### src/rtl/hazard_stall_ctrl.sv
// Hazard/stall controller for the 5-stage MIPS pipeline: Tuse/Tnew data-hazard
// detection plus a busy counter covering the multi-cycle mult/div unit.
// Optional macro STALL_CNT_EN adds a saturating stall-cycle counter output.
module hazard_stall_ctrl #(
  parameter int MULT_LAT = 5,
  parameter int DIV_LAT  = 10,
  parameter int CNT_W    = 4   // must be wide enough to hold max(MULT_LAT, DIV_LAT)
) (
  input  logic        clk,
  input  logic        reset,
  input  logic [4:0]  rs_D,
  input  logic [4:0]  rt_D,
  input  logic [1:0]  tuse_rs_D,
  input  logic [1:0]  tuse_rt_D,
  input  logic        md_use_D,
  input  logic [4:0]  wreg_E,
  input  logic [1:0]  tnew_E,
  input  logic [4:0]  wreg_M,
  input  logic [1:0]  tnew_M,
  input  logic        mult_start_E,
  input  logic        div_start_E,
  output logic        en_pc,
  output logic        en_d,
  output logic        clr_e,
  output logic        md_busy
`ifdef STALL_CNT_EN
  ,
  output logic [31:0] stall_cnt
`endif
);

  logic [CNT_W-1:0] cnt_q, cnt_d;
  logic             stall_rs, stall_rt, stall_md, stall;

  // Equal Tuse/Tnew is covered by forwarding, so only a strictly later result stalls.
  always_comb begin
    stall_rs = (rs_D != 5'd0) &&
               ((rs_D == wreg_E && tuse_rs_D < tnew_E) ||
                (rs_D == wreg_M && tuse_rs_D < tnew_M));
    stall_rt = (rt_D != 5'd0) &&
               ((rt_D == wreg_E && tuse_rt_D < tnew_E) ||
                (rt_D == wreg_M && tuse_rt_D < tnew_M));
  end

  assign md_busy  = mult_start_E | div_start_E | (cnt_q != '0);
  assign stall_md = md_use_D & md_busy;
  assign stall    = stall_rs | stall_rt | stall_md;

  assign en_pc = ~stall;
  assign en_d  = ~stall;
  assign clr_e = stall;

  // A new start reloads rather than accumulates; div wins if both starts collide.
  always_comb begin
    cnt_d = cnt_q;
    if (div_start_E) begin
      cnt_d = CNT_W'(DIV_LAT);
    end else if (mult_start_E) begin
      cnt_d = CNT_W'(MULT_LAT);
    end else if (cnt_q != '0) begin
      cnt_d = cnt_q - CNT_W'(1);
    end
  end

  // NOTE: registers are written with non-blocking assignments so every flop
  // samples pre-edge values regardless of block evaluation order.
  always_ff @(posedge clk or posedge reset) begin
    if (reset) begin
      cnt_q <= '0;
    end else begin
      cnt_q <= cnt_d;
    end
  end

`ifdef STALL_CNT_EN
  logic [31:0] stall_cnt_q;

  always_ff @(posedge clk or posedge reset) begin
    if (reset) begin
      stall_cnt_q <= '0;
    end else if (stall && stall_cnt_q != 32'hFFFF_FFFF) begin
      stall_cnt_q <= stall_cnt_q + 32'd1;
    end
  end

  assign stall_cnt = stall_cnt_q;
`endif

endmodule

### config.mk
export PLATFORM = asap7
export DESIGN_NAME = hazard_stall_ctrl
export DESIGN_NICKNAME = d
export VERILOG_FILES = /design/src/rtl/hazard_stall_ctrl.sv
export SDC_FILE = /design/constraint.sdc
export NUM_CORES = 1
export LEC_CHECK = 0
export BUFFER_PORTS_ARGS = -buffer_cell BUFx2_ASAP7_75t_R
export CAP_MARGIN = 20
export CELL_PAD_IN_SITES_DETAIL_PLACEMENT = 1
export CELL_PAD_IN_SITES_GLOBAL_PLACEMENT = 1
export CORE_UTILIZATION = 37
export CORNER = BC
export DETAILED_ROUTE_END_ITERATION = 10
export PLACE_DENSITY_LB_ADDON = 0.1
export SETUP_SLACK_MARGIN = 5.0
export SLEW_MARGIN = 20
export SYNTH_ARGS = -nofsm -noshare
export SYNTH_HDL_FRONTEND = slang
export SYNTH_SLANG_ARGS = --single-unit
export TNS_END_PERCENT = 100
### constraint.sdc
# times in ps, capacitances in fF
create_clock -name clk -period 485 [get_ports clk]
set_input_delay 48.5 -clock clk [delete_from_list [all_inputs] [get_ports clk]]
set_output_delay 48.5 -clock clk [all_outputs]
set_load 0.5 [all_outputs]
### asap7_excerpts/config.mk
# Some lines of asap7/config.mk
# The design's config.mk overrides what is set with ?=.
export DONT_USE_CELLS          = *x1p*_ASAP7* *xp*_ASAP7*
export DONT_USE_CELLS          += SDF* ICG*
export IO_PLACER_H             ?= M4
export IO_PLACER_V             ?= M5
export PLACE_DENSITY ?= 0.60
export MIN_ROUTING_LAYER       ?= M2
export MIN_CLK_ROUTING_LAYER   ?= M4
export MAX_ROUTING_LAYER       ?= M7
### asap7_excerpts/tech.lef
# Some lines of asap7/lef/asap7_tech_1x_201209.lef
LAYER M1
  TYPE ROUTING ;
  DIRECTION VERTICAL ;
  PITCH 0.036 ;
  WIDTH 0.018 ;
END M1
LAYER M2
  TYPE ROUTING ;
  DIRECTION HORIZONTAL ;
  WIDTH 0.018 ;
  PITCH 0.045 0.036 ;
END M2
LAYER M3
  TYPE ROUTING ;
  DIRECTION VERTICAL ;
  PITCH 0.036 ;
  WIDTH 0.018 ;
END M3
LAYER M4
  TYPE ROUTING ;
  DIRECTION HORIZONTAL ;
  PITCH 0.048 ;
  WIDTH 0.024 ;
END M4
LAYER M5
  TYPE ROUTING ;
  DIRECTION VERTICAL ;
  PITCH 0.048 ;
  WIDTH 0.024 ;
END M5
LAYER M6
  TYPE ROUTING ;
  DIRECTION HORIZONTAL ;
  PITCH 0.064 ;
  WIDTH 0.032 ;
END M6
LAYER M7
  TYPE ROUTING ;
  DIRECTION VERTICAL ;
  PITCH 0.064 ;
  WIDTH 0.032 ;
  TYPE ROUTING ;
  DIRECTION VERTICAL ;
END M7
# Some lines of asap7/lef/asap7sc7p5t_28_R_1x_220121a.lef
SITE asap7sc7p5t
  CLASS CORE ;
  SIZE 0.054 BY 0.270 ;
END asap7sc7p5t
### asap7_excerpts/setRC.tcl
# Some lines of asap7/setRC.tcl
# Resistance in kohm and capacitance in fF, per um of wire. Final timing uses extracted values instead.
set_layer_rc -layer M2 -resistance 4.62311E-02 -capacitance 1.84542E-01
set_layer_rc -layer M3 -resistance 3.63251E-02 -capacitance 1.53955E-01
set_layer_rc -layer M4 -resistance 2.03083E-02 -capacitance 1.89434E-01
set_layer_rc -layer M5 -resistance 1.93005E-02 -capacitance 1.71593E-01
set_layer_rc -layer M6 -resistance 1.18619E-02 -capacitance 1.76146E-01
set_layer_rc -layer M7 -resistance 1.25311E-02 -capacitance 1.47030E-01
set_wire_rc -signal -resistance 3.23151E-02 -capacitance 1.73323E-01
set_wire_rc -clock -resistance 5.13971E-02 -capacitance 1.44549E-01
### asap7_excerpts/cells.lib
/* Parts of the Liberty data used for synthesis and timing (excerpt, values as in the source).
   Cells: for some kinds of gate, the type with the most instances after synthesis of the first run.
   It also covers part of the worst setup path after synthesis of the first run. Some of that path's
   arcs have their delay table, with only the index points near the path's slews and loads. Of an
   arc's conditions, only those that set its delay on the path are kept. All files have the units
   and conditions of the first. Other cells, attributes and tables are omitted. */
/* asap7/lib/NLDM/asap7sc7p5t_AO_RVT_FF_nldm_211120.lib.gz */
library (asap7sc7p5t_AO_RVT_FF_nldm_211120) {
  delay_model : table_lookup;
  capacitive_load_unit (1,ff);
  leakage_power_unit : "1pW";
  time_unit : "1ps";
  voltage_unit : "1V";
  input_threshold_pct_fall : 50;
  input_threshold_pct_rise : 50;
  nom_temperature : 0;
  nom_voltage : 0.77;
  output_threshold_pct_fall : 50;
  output_threshold_pct_rise : 50;
  slew_lower_threshold_pct_fall : 10;
  slew_lower_threshold_pct_rise : 10;
  slew_upper_threshold_pct_fall : 90;
  slew_upper_threshold_pct_rise : 90;
  operating_conditions (PVT_0P77V_0C) {
    process : 1;
    temperature : 0;
    voltage : 0.77;
  }
  lu_table_template (delay_template_7x7_x1) {
    variable_1 : input_net_transition;
    variable_2 : total_output_net_capacitance;
  }
  cell (AO22x1_ASAP7_75t_R) {
    area : 0.13122;
    leakage_power () {
      value : 71.8776;
    }
    pin (Y) {
      direction : output;
      function : "(A1 * A2) + (B1 * B2)";
      max_capacitance : 46.08;
    }
    pin (A1) {
      direction : input;
      capacitance : 0.415121;
    }
    pin (A2) {
      direction : input;
      capacitance : 0.451093;
    }
    pin (B1) {
      direction : input;
      capacitance : 0.439486;
    }
    pin (B2) {
      direction : input;
      capacitance : 0.466129;
    }
  }
  cell (AOI221x1_ASAP7_75t_R) {
    area : 0.20412;
    pin (Y) {
      direction : output;
      function : "(!A1 * !B1 * !C) + (!A1 * !B2 * !C) + (!A2 * !B1 * !C) + (!A2 * !B2 * !C)";
      max_capacitance : 46.08;
      timing () {
        related_pin : "A1";
        timing_sense : negative_unate;
        timing_type : combinational;
        when : "(A2 * !B1 * !B2 * !C)";
        cell_fall (delay_template_7x7_x1) {
          index_1 ("5, 10");
          index_2 ("0.72, 1.44");
          values ( \
            "12.5328, 15.6376", \
            "13.8651, 16.9801" \
          );
        }
      }
    }
    pin (A1) {
      direction : input;
      capacitance : 0.975663;
    }
    pin (A2) {
      direction : input;
      capacitance : 0.929709;
    }
    pin (B1) {
      direction : input;
      capacitance : 0.978058;
    }
    pin (B2) {
      direction : input;
      capacitance : 0.937198;
    }
    pin (C) {
      direction : input;
      capacitance : 0.953341;
    }
  }
}
/* asap7/lib/NLDM/asap7sc7p5t_INVBUF_RVT_FF_nldm_220122.lib.gz */
library (asap7sc7p5t_INVBUF_RVT_FF_nldm_211120) {
  lu_table_template (delay_template_7x7_x1) {
    variable_1 : input_net_transition;
    variable_2 : total_output_net_capacitance;
  }
  cell (BUFx2_ASAP7_75t_R) {
    area : 0.0729;
    pin (Y) {
      direction : output;
      function : "A";
      max_capacitance : 92.16;
      timing () {
        related_pin : "A";
        timing_sense : positive_unate;
        timing_type : combinational;
        cell_fall (delay_template_7x7_x1) {
          index_1 ("20, 40, 80");
          index_2 ("1.44, 2.88, 5.76");
          values ( \
            "18.1586, 20.3794, 24.1683", \
            "22.9131, 25.2633, 29.1814", \
            "29.5341, 32.0679, 36.0939" \
          );
        }
      }
    }
    pin (A) {
      direction : input;
      capacitance : 0.577042;
    }
  }
  cell (INVx1_ASAP7_75t_R) {
    area : 0.04374;
    leakage_power () {
      value : 32.6162;
    }
    pin (Y) {
      direction : output;
      function : "!A";
      max_capacitance : 46.08;
    }
    pin (A) {
      direction : input;
      capacitance : 0.683716;
    }
  }
}
/* asap7/lib/NLDM/asap7sc7p5t_OA_RVT_FF_nldm_211120.lib.gz */
library (asap7sc7p5t_OA_RVT_FF_nldm_211120) {
  lu_table_template (delay_template_7x7_x1) {
    variable_1 : input_net_transition;
    variable_2 : total_output_net_capacitance;
  }
  cell (OA21x2_ASAP7_75t_R) {
    area : 0.10206;
    pin (Y) {
      direction : output;
      function : "(A1 * B) + (A2 * B)";
      max_capacitance : 92.16;
      timing () {
        related_pin : "B";
        timing_sense : positive_unate;
        timing_type : combinational;
        when : "(A1 * !A2)";
        cell_rise (delay_template_7x7_x1) {
          index_1 ("5, 10, 20");
          index_2 ("1.44, 2.88");
          values ( \
            "16.2206, 18.7715", \
            "17.1387, 19.688", \
            "18.9316, 21.4773" \
          );
        }
      }
    }
    pin (A1) {
      direction : input;
      capacitance : 0.618357;
    }
    pin (A2) {
      direction : input;
      capacitance : 0.64849;
    }
    pin (B) {
      direction : input;
      capacitance : 0.636321;
    }
  }
}
/* asap7/lib/NLDM/asap7sc7p5t_SIMPLE_RVT_FF_nldm_211120.lib.gz */
library (asap7sc7p5t_SIMPLE_RVT_FF_nldm_250407) {
  lu_table_template (delay_template_7x7) {
    variable_1 : input_net_transition;
    variable_2 : total_output_net_capacitance;
  }
  cell (AND3x1_ASAP7_75t_R) {
    area : 0.08748;
    cell_leakage_power : 64.4823;
    leakage_power () {
      value : 64.4823;
    }
    pin (Y) {
      direction : output;
      function : "(A * B * C)";
      max_capacitance : 46.08;
    }
    pin (A) {
      direction : input;
      capacitance : 0.653322;
    }
    pin (B) {
      direction : input;
      capacitance : 0.612447;
    }
    pin (C) {
      direction : input;
      capacitance : 0.645417;
    }
  }
  cell (XNOR2x1_ASAP7_75t_R) {
    area : 0.17496;
    pin (Y) {
      direction : output;
      function : "(A * B) + (!A * !B)";
      max_capacitance : 46.08;
      timing () {
        related_pin : "B";
        timing_sense : positive_unate;
        timing_type : combinational;
        when : "A";
        cell_rise (delay_template_7x7) {
          index_1 ("5, 10");
          index_2 ("0.72, 1.44");
          values ( \
            "14.3222, 15.7682", \
            "15.2475, 16.6891" \
          );
        }
      }
    }
    pin (A) {
      direction : input;
      capacitance : 1.68122;
    }
    pin (B) {
      direction : input;
      capacitance : 1.69924;
    }
  }
  cell (XNOR2x2_ASAP7_75t_R) {
    area : 0.16038;
    cell_leakage_power : 154.365;
    leakage_power () {
      value : 154.365;
    }
    pin (Y) {
      direction : output;
      function : "(A * B) + (!A * !B)";
      max_capacitance : 92.16;
    }
    pin (A) {
      direction : input;
      capacitance : 1.08224;
    }
    pin (B) {
      direction : input;
      capacitance : 1.01434;
    }
  }
}
/* asap7/lib/NLDM/asap7sc7p5t_SEQ_RVT_FF_nldm_220123.lib */
library (asap7sc7p5t_SEQ_RVT_FF_nldm_220123) {
  cell (DFFASRHQNx1_ASAP7_75t_R) {
    area : 0.37908;
    leakage_power () {
      value : 190.671;
    }
    pin (QN) {
      direction : output;
      function : "IQN";
      max_capacitance : 46.08;
    }
    pin (CLK) {
      direction : input;
      capacitance : 0.503152;
    }
    pin (D) {
      direction : input;
      capacitance : 0.623429;
    }
    pin (RESETN) {
      direction : input;
      capacitance : 0.802909;
    }
    pin (SETN) {
      direction : input;
      capacitance : 1.16446;
    }
    ff (IQN,IQNN) {
      clear : "!SETN";
      clocked_on : "CLK";
      next_state : "!D";
      preset : "!RESETN";
    }
  }
}
# --- Cells and area after synthesis of the first run, for the excerpt's cell types ---
synth_cell_usage:
  columns: ["lib_cell", "count", "total_area_um2"]
  rows:
  - ["XNOR2x2", 17, 2.726]
  - ["INVx1", 11, 0.481]
  - ["AND3x1", 5, 0.437]
  - ["DFFASRHQNx1", 4, 1.516]
  - ["AO22x1", 3, 0.394]
  - ["OA21x2", 2, 0.204]
  - ["AOI221x1", 1, 0.204]
  - ["XNOR2x1", 1, 0.175]
  - ["BUFx2", 1, 0.073]
  - ["types not in the excerpt (20)", 26, 3.076]
  - ["all cells", 71, 9.287]

# --- Worst setup path after synthesis of the first run, arc by arc ---
# Ideal clock, no wire load.
synth_path_start:
  path_type: "input-to-output"
  port_arrival_ps: 48.5
synth_path_arcs:
  columns: ["lib_cell", "arc", "edges", "input_transition_ps", "fanout", "load_cap_fF", "arc_delay_ps", "t_out_ps"]
  rows:
  - ["XNOR2x1", "B->Y", "rise->rise", 0.0, 1, 0.64, 13.2, 61.7]
  - ["OA21x2", "B->Y", "rise->rise", 9.1, 1, 1.07, 16.3, 78.0]
  - ["AND5x2", "C->Y", "rise->rise", 7.7, 1, 0.65, 26.9, 105.0]
  - ["AO22x2", "B2->Y", "rise->rise", 9.9, 2, 1.48, 17.4, 122.4]
  - ["AOI221x1", "A1->Y", "rise->fall", 9.2, 2, 1.08, 15.2, 137.6]
  - ["BUFx2", "A->Y", "fall->fall", 21.8, 1, 0.50, 17.1, 154.7]
synth_path_end:
  arrival_ps: 154.7
  t_required_ps: 436.5
  setup_slack_ps: 281.8

==> metrics.yaml, run 1 <==
outcome: "finished, final reports clean"
first_global_vias: 833
globalplace.congestion: 0.4875
final_setup_violations: 0
design.portCount: 37
worst_path_max_delay_cell: "DFFASRHQNx1_ASAP7_75t_R"
pre_cts_ws_ps: 258.2
leakage_nw: 7.705
finalWirelength_um: 223
gr-usage-all-layers_pct: 5.613
ir_worst_vdd_uv: 1256
yosys_warnings: 1
die-area_um2: 49.14
cts_buffers: 3
final_critical_period_ps: 234.0
drc: 0
fp-row-count: 18
number_of_different_library_cells_in_the_post_synthesis_netlist: 29
setup_total_negative_slack_ps: 0
worst-r2r-cell-count: 3
layout_worst_path_cycle_share_pct: 48.25
floorplan.initialDensity_pct: 38.47
num_antenna_cells: 0
powerDensity_nw_per_um2: 4201
io_buffers: 36
clockBufferDepth: 2
syn-mean-instance-area_um2: 0.1308
cts_tree: "done"
fin_util_pct: 54.47
worst_skew_pair.late_latency_ps: 25
final_antenna_net_count: 0
syn2layout_area_growth_pct: 41.61
tightestPinTransition_ps: 42.96
cts.sink_count: 4
clock_tree.root_cell: "BUFx2_ASAP7_75t_R"
postCtsSetupRepairBufs: 0
timing_hold_violations_final: 0
drt-vias-per-instance: 5.395
setup.worst_path.start_class: "register"
critPathRequiredTime_ps: 437
postSynthCellCount: 71
slew-limit-headroom_pct: 86.57
yosys_register_bits: 4
maxSlewViolCount: 0
fin_worst_skew_ps: 0.8742
timing.final.ws_setup_ps: 251.0
ctsHtreeMaxLevel: 1
drt_pre_antenna_iters: 3
cts.clk_slew.worst_paths_ps: 7
worstPathMaxFanout: 5
routedWlPerCell_um: 1.517
biggestRegsByFlops: "cnt_q (4)"
synth.yosys.seq_area_share_pct: 16.33
worst_hold_path_type: "in -> async"
detailedRoute.firstIterationViolations: 20
critical_path.cell_chain: "NAND2x2 -> OR5x1 -> AND2x4 -> AO221x2 -> BUFx2"
fp.dieW_um: 7.010
power.total_mw: 0.05525
globalRouteOverflowTotal: 0
first_pass_grt_wire_length_um: 357
syn-cell-area_um2: 9.287
hold_buffers_post_cts: 0
maxCapViolCount: 0
largest_register_ff_count: 4
critical-path-max-stage-delay_ps: 55
core-area_um2: 24.14
fin_hold_ws_ps: 26.03
timing.fmax_mhz: 4273
unrepaired_setup_endpoints_after_global_routing: "false"
die-height_um: 7.010
cts_resized: 0
worst_setup_path_end_kind: "output port"
fillCellCount: 189
drive_gt1_share_pct: 61.26
maximum_number_of_pins_on_one_net_before_global_route_repair: 6
via_count: 793
detailedPlacementHpwl_um: 205.8
max_flop_register: "cnt_q"
timing.setup.critical_path_class: "reg -> out"
num-nets-final: 146
worst-endpoint-arrival_ps: 186
[where the power goes]
part,total (mW),internal [mW],switching (mW)
sequential,0.0127,0.0112,0.00152
combinational,0.0298,0.0187,0.0111
clock,0.0128,0.00812,0.00464
total,0.0552,0.0380,0.0173
[worst paths after layout]
kind                             start        to  slack (ps)
setup / recovery              cnt_q[0]     clr_e         251
hold / removal                   reset  cnt_q[0]          26
setup reg to reg              cnt_q[0]  cnt_q[0]         344
hold reg to reg               cnt_q[3]  cnt_q[3]          53
max in group asynchronous        reset  cnt_q[2]         450
min in group clk           div_start_E  cnt_q[2]          36
[metal layers]
metal | up-vias | routed length [um] | GRT usage (%)
M7 | - | 0 | 0
M6 | 0 | 0 | 0
M5 | 0 | 18 | 3.704
M4 | 15 | 20 | 2.190
M3 | 45 | 84 | 9.056
M2 | 406 | 100 | 13.08
M1 | 327 | - | -
[stage by stage]
stage | area, um^2 | std cells
floorplan | 9.419 | 74
global placement | 12.93 | 144
detailed placement | 12.93 | 144
CTS | 13.15 | 147
global route | 13.15 | 147
finish | 13.15 | 147
[cells in the final DEF, fill, tap and decap left out, types with 2 or more instances in the layout]
master / count
INVx1_ASAP7_75t_R: 11
OR3x1_ASAP7_75t_R: 2
AO21x1_ASAP7_75t_R: 3
TIEHIx1_ASAP7_75t_R: 4
DFFASRHQNx1_ASAP7_75t_R: 4
XNOR2x2_ASAP7_75t_R: 17
AND3x1_ASAP7_75t_R: 5
BUFx2_ASAP7_75t_R: 39
AO22x1_ASAP7_75t_R: 3
OR5x1_ASAP7_75t_R: 3
OA21x2_ASAP7_75t_R: 2
AND2x2_ASAP7_75t_R: 2
[kinds of logic (layout without fill, tap and decap cells)]
family / Yosys count / after routing / synth area share [%]
XOR/XNOR: 18 / 18 / 31.24
AND/OR/NAND/NOR: 18 / 18 / 21.66
AO/OA/AOI/OAI: 16 / 16 / 21.98
buffers and inverters: 13 / 50 / 6.907
flip-flops: 4 / 4 / 16.33
adder cells (fa/ha/maj): 1 / 1 / 1.413
other: 1 / 4 / 0.4710
[worst max-delay path: cells and delay by family (launching register included)]
family | cells | cell delay (ps)
AOI/OAI and AO/OA | 1 | 24
and+or+nand+nor | 3 | 67
DFF | 1 | 55
buffers and inverters | 1 | 13
[layout make-up]
class	instances	area, um^2	share of cell area (%)
timing repair buffer	36	2.624	19.96
sequential	4	1.516	11.53
tie	4	0.1750	1.330
clock buffer	3	0.2187	1.663
tap	36	1.050	7.982
multi-input combinational	53	7.086	53.88
inverter	11	0.4811	3.659
[synthesized netlist by cell type (all sizes together)]
library cell / instances / area share [%]
TIEHI: 1 / 0.47
OA21: 2 / 2.2
INV: 11 / 5.2
XNOR2: 18 / 31
AO21: 3 / 2.8
NOR2: 1 / 0.94
OR5: 3 / 3.8
OA211: 1 / 1.3
DFFASRHQN: 4 / 16
BUF: 2 / 1.7
AND3: 5 / 4.7
AND5: 2 / 4.4
AO32: 1 / 1.3
AO221: 1 / 1.7
AND2: 3 / 3.5
OAI21: 1 / 1.3
OA222: 1 / 1.9
AOI221: 1 / 2.2
AO22: 4 / 5.8
NAND2: 2 / 2.5
OR3: 2 / 1.9
AOI22: 1 / 1.6
MAJ: 1 / 1.4
Power figures use the tool's default switching activity.
==> run 2, diff against run 1 <==
--- a/config.mk
+++ b/config.mk
@@ -9,7 +9,7 @@
 export CAP_MARGIN = 20
 export CELL_PAD_IN_SITES_DETAIL_PLACEMENT = 1
 export CELL_PAD_IN_SITES_GLOBAL_PLACEMENT = 1
-export CORE_UTILIZATION = 37
+export CORE_UTILIZATION = 31
 export CORNER = BC
 export DETAILED_ROUTE_END_ITERATION = 10
 export PLACE_DENSITY_LB_ADDON = 0.1
==> constraint.sdc (replaced) <==
# times in ps, capacitances in fF
create_clock -name clk -period 210 [get_ports clk]
set_input_delay 21 -clock clk [delete_from_list [all_inputs] [get_ports clk]]
set_output_delay 21 -clock clk [all_outputs]
set_load 0.5 [all_outputs]
==> metrics.yaml, run 2 (synthesis gave the netlist of run 1 again) <==
fin_util_pct: 48.89  # -5.6 points
register_area_um2: 1.516  # unchanged
hold_path.startpoint: "div_start_E"
clock_tree.root_cell: "BUFx2_ASAP7_75t_R"
setup_total_negative_slack_ps: 0  # unchanged
final_critical_period_ps: 197.7
die-height_um: 7.473  # +6.6%
outcome: "finished, final reports clean"
fp.dieW_um: 7.473  # +6.6%
syn2layout_area_growth_pct: 45.85
fin_worst_skew_ps: 0.6839  # -0.1902 ps
footprint_of_the_multi_input_gates_um2: 7.086  # unchanged
globalplace.congestion: 0.4763  # -2.3%
design.portCount: 37  # unchanged
drt-vias-per-instance: 5.314  # -1.5%
regToRegStartpoint: "cnt_q[1]"
core-area_um2: 27.70  # +15%
ctsHtreeMaxLevel: 1  # unchanged
cts.clk_slew.worst_paths_ps: 7  # about the same
maximum_number_of_pins_on_one_net_before_global_route_repair: 5  # -1
powerDensity_nw_per_um2: 9641  # +130%
gr-usage-all-layers_pct: 5.152  # -0.46 points
die-area_um2: 55.85  # +14%
layout_worst_path_cycle_share_pct: 94.14
tightestPinTransition_ps: 28.94  # -14.02 ps
cts_buffers: 3  # unchanged
floorplan.initialDensity_pct: 33.52  # -4.9 points
largest_register_ff_count: 4  # unchanged
pre_cts_ws_ps: 29.32  # -228.9 ps
unrepaired_setup_endpoints_after_global_routing: "false"
fin_cells: 153  # +4.1%
slew-limit-headroom_pct: 90.96  # +4.4 points
biggestRegsByFlops: "cnt_q (4)"
drc: 0  # unchanged
fillCellCount: 214  # +13%
worst-endpoint-arrival_ps: 177  # -9 ps
maxCapViolCount: 0  # unchanged
detailedPlacementHpwl_um: 206.9  # +0.53%
cts_tree: "done"
cts.sink_count: 4  # unchanged
final_setup_violations: 0  # unchanged
max_flop_register: "cnt_q"
critPathRequiredTime_ps: 189  # -247 ps
clockBufferDepth: 2  # unchanged
detailedRoute.firstIterationViolations: 6  # -70%
critical_path.endpoint: "clr_e"
crit_start: "cnt_q[1]"
worst_setup_path_end_kind: "output port"
timing.setup.critical_path_class: "reg -> out"
drive_gt1_share_pct: 62.61  # +1.3 points
drt_pre_antenna_iters: 2  # -1
first_global_vias: 930  # +12%
fp-row-count: 19  # +1
setup.worst_path.start_class: "register"
worst_skew_pair.late_latency_ps: 25  # about the same
hold-path-cell-count: 2
r2r-end: "cnt_q[0]"
worst_hold_path_type: "in -> reg"
reg2reg_slack_ps: 77  # -267 ps
finalWirelength_um: 224  # +0.45%
first_pass_grt_wire_length_um: 377  # +5.6%
globalRouteOverflowTotal: 0  # unchanged
leakage_nw: 7.966  # +3.4%
worst-r2r-cell-count: 3  # unchanged
via_count: 813  # +2.5%
ir_worst_vdd_uv: 3918  # +210%
final_antenna_net_count: 0  # unchanged
most-common-layout-cells: "BUFx2_ASAP7_75t_R, XNOR2x2_ASAP7_75t_R, INVx1_ASAP7_75t_R, AND3x1_ASAP7_75t_R"
num-nets-final: 150  # +2.7%
routedWlPerCell_um: 1.464  # -3.5%
timing.fmax_mhz: 5058
io_buffers: 36  # unchanged
timing.final.ws_setup_ps: 12.30  # -238.7 ps
maxSlewViolCount: 0  # unchanged
layout.cells.most_common: "BUFx2_ASAP7_75t_R"
num_antenna_cells: 0  # unchanged
post-place-cells: 146  # +1.4%
timing_hold_violations_final: 0  # unchanged
worstPathMaxFanout: 3  # -2
run 2: final cells by class:
cell class	count	share of cell area, %
Inverter	11	3.552
Sequential cell	4	11.19
Timing Repair Buffer	40	21.85
Clock buffer	3	1.615
Tap cell	38	8.181
Multi-Input combinational cell	53	52.31
Tie cell	4	1.292
run 2: timing repair:
action	4_1_cts	5_1_grt
setup buffers	2	1
endpoints found under the hold margin	4	0
pin swaps	0	0
gates resized for setup	0	0
hold buffers	1	0
endpoints found under the setup margin	1	1
run 2: how the worst min path moves through the flow:
stage	endpoint	slack, ps
final	cnt_q[2]	9
after detailed placement	cnt_q[2]	30
after CTS	cnt_q[2]	8
after global placement	cnt_q[2]	30
after global routing	cnt_q[2]	8
after floorplan	cnt_q[0]	16
run 2: metal layers:
layer  GRT usage (%)  routed length [um]
M7                 0                   0
M6                 0                   0
M5             3.178                  19
M4             2.029                  24
M3             9.226                  91
M2             10.97                  89
run 2: per-stage QoR:
step                      power, mW  cell area, um^2  hold slack, ps
after floorplan             0.07377            9.419           16.26
after global placement      0.09824            12.99           30.37
after detailed placement    0.09862            12.99           30.40
after CTS                    0.1303            13.46           8.439
after global routing         0.1361            13.54           8.426
final                        0.1306            13.54           8.712
run 2: where the power goes:
group / total [mW] / internal [mW] / switching (mW) / leakage (nW)
Sequential: 0.0283 / 0.0258 / 0.00250 / 0.474
Combinational: 0.0730 / 0.0455 / 0.0274 / 7.36
Clock: 0.0293 / 0.0188 / 0.0106 / 0.130
run 2: worst max-delay path, cell delays in order (launching register included):
cell and delay [ps]:
DFFASRHQNx1_ASAP7_75t_R 47, NAND2x2_ASAP7_75t_R 10, OR5x1_ASAP7_75t_R 39, AND2x4_ASAP7_75t_R 17, AO221x2_ASAP7_75t_R 24, BUFx2_ASAP7_75t_R 13
==> run 3, diff against run 2 <==
--- a/config.mk
+++ b/config.mk
@@ -9,8 +9,9 @@
 export CAP_MARGIN = 20
 export CELL_PAD_IN_SITES_DETAIL_PLACEMENT = 1
 export CELL_PAD_IN_SITES_GLOBAL_PLACEMENT = 1
-export CORE_UTILIZATION = 31
+export CORE_UTILIZATION = 32
 export CORNER = BC
+export CTS_BUF_LIST = BUFx8_ASAP7_75t_R
 export DETAILED_ROUTE_END_ITERATION = 10
 export PLACE_DENSITY_LB_ADDON = 0.1
 export SETUP_SLACK_MARGIN = 5.0
==> metrics.yaml, run 3 (synthesis gave the netlist of run 1 again) <==
layout.cells.most_common: "BUFx2_ASAP7_75t_R"
worst-endpoint-arrival_ps: 181  # +4 ps
io_buffers: 36  # unchanged
largest_register_ff_count: 4  # unchanged
via_count: 818  # +0.62%
r2r-end: "cnt_q[0]"
core-area_um2: 27.43  # -1.0%
drc: 0  # unchanged
cts.sink_count: 4  # unchanged
drt_pre_antenna_iters: 2  # unchanged
unrepaired_setup_endpoints_after_global_routing: "false"
tightestPinTransition_ps: 30.40  # +1.460 ps
maxSlewViolCount: 0  # unchanged
fillCellCount: 215  # +0.47%
slew-limit-headroom_pct: 90.50  # -0.46 points
routedWlPerCell_um: 1.526  # +4.2%
drt-vias-per-instance: 5.312  # about the same
ir_worst_vdd_uv: 4753  # +21%
timing_hold_violations_final: 0  # unchanged
worst_setup_path_end_kind: "output port"
pre_cts_ws_ps: 30.06  # +0.7329 ps
maxCapViolCount: 0  # unchanged
detailedRoute.firstIterationViolations: 13  # +7
layout_worst_path_cycle_share_pct: 95.98  # +1.8 points
ctsHtreeMaxLevel: 1  # unchanged
final_antenna_net_count: 0  # unchanged
critPathRequiredTime_ps: 189  # about the same
die-area_um2: 54.57  # -2.3%
leakage_nw: 8.355  # +4.9%
cts_tree: "done"
fp.dieW_um: 7.387  # -1.2%
final_setup_violations: 0  # unchanged
detailedPlacementHpwl_um: 206.9  # unchanged
timing.setup.critical_path_class: "reg -> out"
drive_gt1_share_pct: 62.93  # +0.32 points
gr-usage-all-layers_pct: 5.834  # +0.68 points
outcome: "finished, final reports clean"
crit_start: "cnt_q[3]"
timing.final.ws_setup_ps: 8.446  # -3.851 ps
most-common-layout-cells: "BUFx2_ASAP7_75t_R, XNOR2x2_ASAP7_75t_R, INVx1_ASAP7_75t_R, AND3x1_ASAP7_75t_R"
setup.worst_path.start_class: "register"
num_antenna_cells: 0  # unchanged
worstPathMaxFanout: 4  # +1
globalplace.congestion: 0.4661  # -2.1%
first_pass_grt_wire_length_um: 395  # +4.8%
first_global_vias: 911  # -2.0%
syn2layout_area_growth_pct: 50.09
globalRouteOverflowTotal: 0  # unchanged
floorplan.initialDensity_pct: 33.86  # +0.34 points
biggestRegsByFlops: "cnt_q (4)"
reg2reg_slack_ps: 79  # +2 ps
hold_path.startpoint: "div_start_E"
timing.fmax_mhz: 4961  # -1.9%
fin_worst_skew_ps: 0.3710  # -0.3130 ps
final_critical_period_ps: 201.6  # +3.851 ps
worst_skew_pair.late_latency_ps: 30  # +6 ps
cts.clk_slew.worst_paths_ps: 7  # about the same
die-height_um: 7.387  # -1.2%
num-nets-final: 151  # +0.67%
critical_path.endpoint: "clr_e"
cts_buffers: 3  # unchanged
clock_tree.root_cell: "BUFx8_ASAP7_75t_R"
setup_total_negative_slack_ps: 0  # unchanged
clockBufferDepth: 2  # unchanged
fp-row-count: 19  # unchanged
design.portCount: 37  # unchanged
maximum_number_of_pins_on_one_net_before_global_route_repair: 5  # unchanged
max_flop_register: "cnt_q"
powerDensity_nw_per_um2: 12880  # +34%
finalWirelength_um: 235  # +4.9%
worst-r2r-cell-count: 3  # unchanged
regToRegStartpoint: "cnt_q[3]"
worst_hold_path_type: "in -> reg"
[run 3: cell types whose count changed in the layout (fill, tap and decap cells not counted)]
cell               delta
BUFx2_ASAP7_75t_R     -3
BUFx3_ASAP7_75t_R     +1
BUFx8_ASAP7_75t_R     +3
[run 3: area by class of cell]
cell class	count	area (um^2)	area share [%]
clock buffers	3	0.5249	3.766
multi-input cells	53	7.086	50.84
inverters	11	0.4811	3.452
repair buffers	41	3.047	21.86
flip-flops and latches	4	1.516	10.88
well taps	38	1.108	7.950
tie cells	4	0.1750	1.255
[run 3: critical path, cell delays in order (launching register included)]
cell and delay [ps]:
DFFASRHQNx1_ASAP7_75t_R 48, INVx1_ASAP7_75t_R 8, OR5x1_ASAP7_75t_R 39, AND2x4_ASAP7_75t_R 17, AO221x2_ASAP7_75t_R 24, BUFx2_ASAP7_75t_R 13
[run 3: report_power, final]
| part | leakage, nW | total, mW | switching [mW] | internal [mW] |
|---|---|---|---|---|
| clock | 0.457 | 0.0772 | 0.0131 | 0.0641 |
| sequential | 0.474 | 0.0283 | 0.00250 | 0.0258 |
| combinational | 7.42 | 0.0740 | 0.0278 | 0.0462 |
| total | 8.35 | 0.180 | 0.0434 | 0.136 |
[run 3: worst min-delay path by stage]
stage          slack [ps]       end  depth (start not counted)
2_1_floorplan          16  cnt_q[0]                          1
3_3_place_gp           30  cnt_q[2]                          2
3_5_place_dp           30  cnt_q[2]                          2
4_1_cts                 3  cnt_q[2]                          2
5_1_grt                 4  cnt_q[2]                          2
6_report                3  cnt_q[2]                          2
[run 3: per-stage QoR]
step	cell area, um^2	instances	utilization (%)	hold slack [ps]	power, mW
after floorplan	9.419	74	-	16.26	0.07377
after global placement	12.99	146	47.37	30.32	0.09846
after detailed placement	12.99	146	47.37	30.44	0.09864
after CTS	13.76	152	50.19	2.882	0.1786
after global routing	13.94	154	50.82	3.703	0.1852
final	13.94	154	50.82	2.829	0.1795
[run 3: layer usage]
| layer | vias up | track usage (%) | routed length (um) |
|---|---|---|---|
| M1 | 337 | - | - |
| M2 | 404 | 12.70 | 92 |
| M3 | 56 | 11.31 | 104 |
| M4 | 21 | 1.915 | 22 |
| M5 | 0 | 2.610 | 15 |
| M6 | 0 | 0 | 0 |
| M7 | - | 0 | 0 |
[run 3: timing repair]
action / 4_1_cts / 5_1_grt
gates resized for setup: 0 / 0
hold buffers: 1 / 0
setup endpoints to repair: 1 / 1
pin swaps: 0 / 1
setup buffers: 2 / 2
hold endpoints to repair: 4 / 0
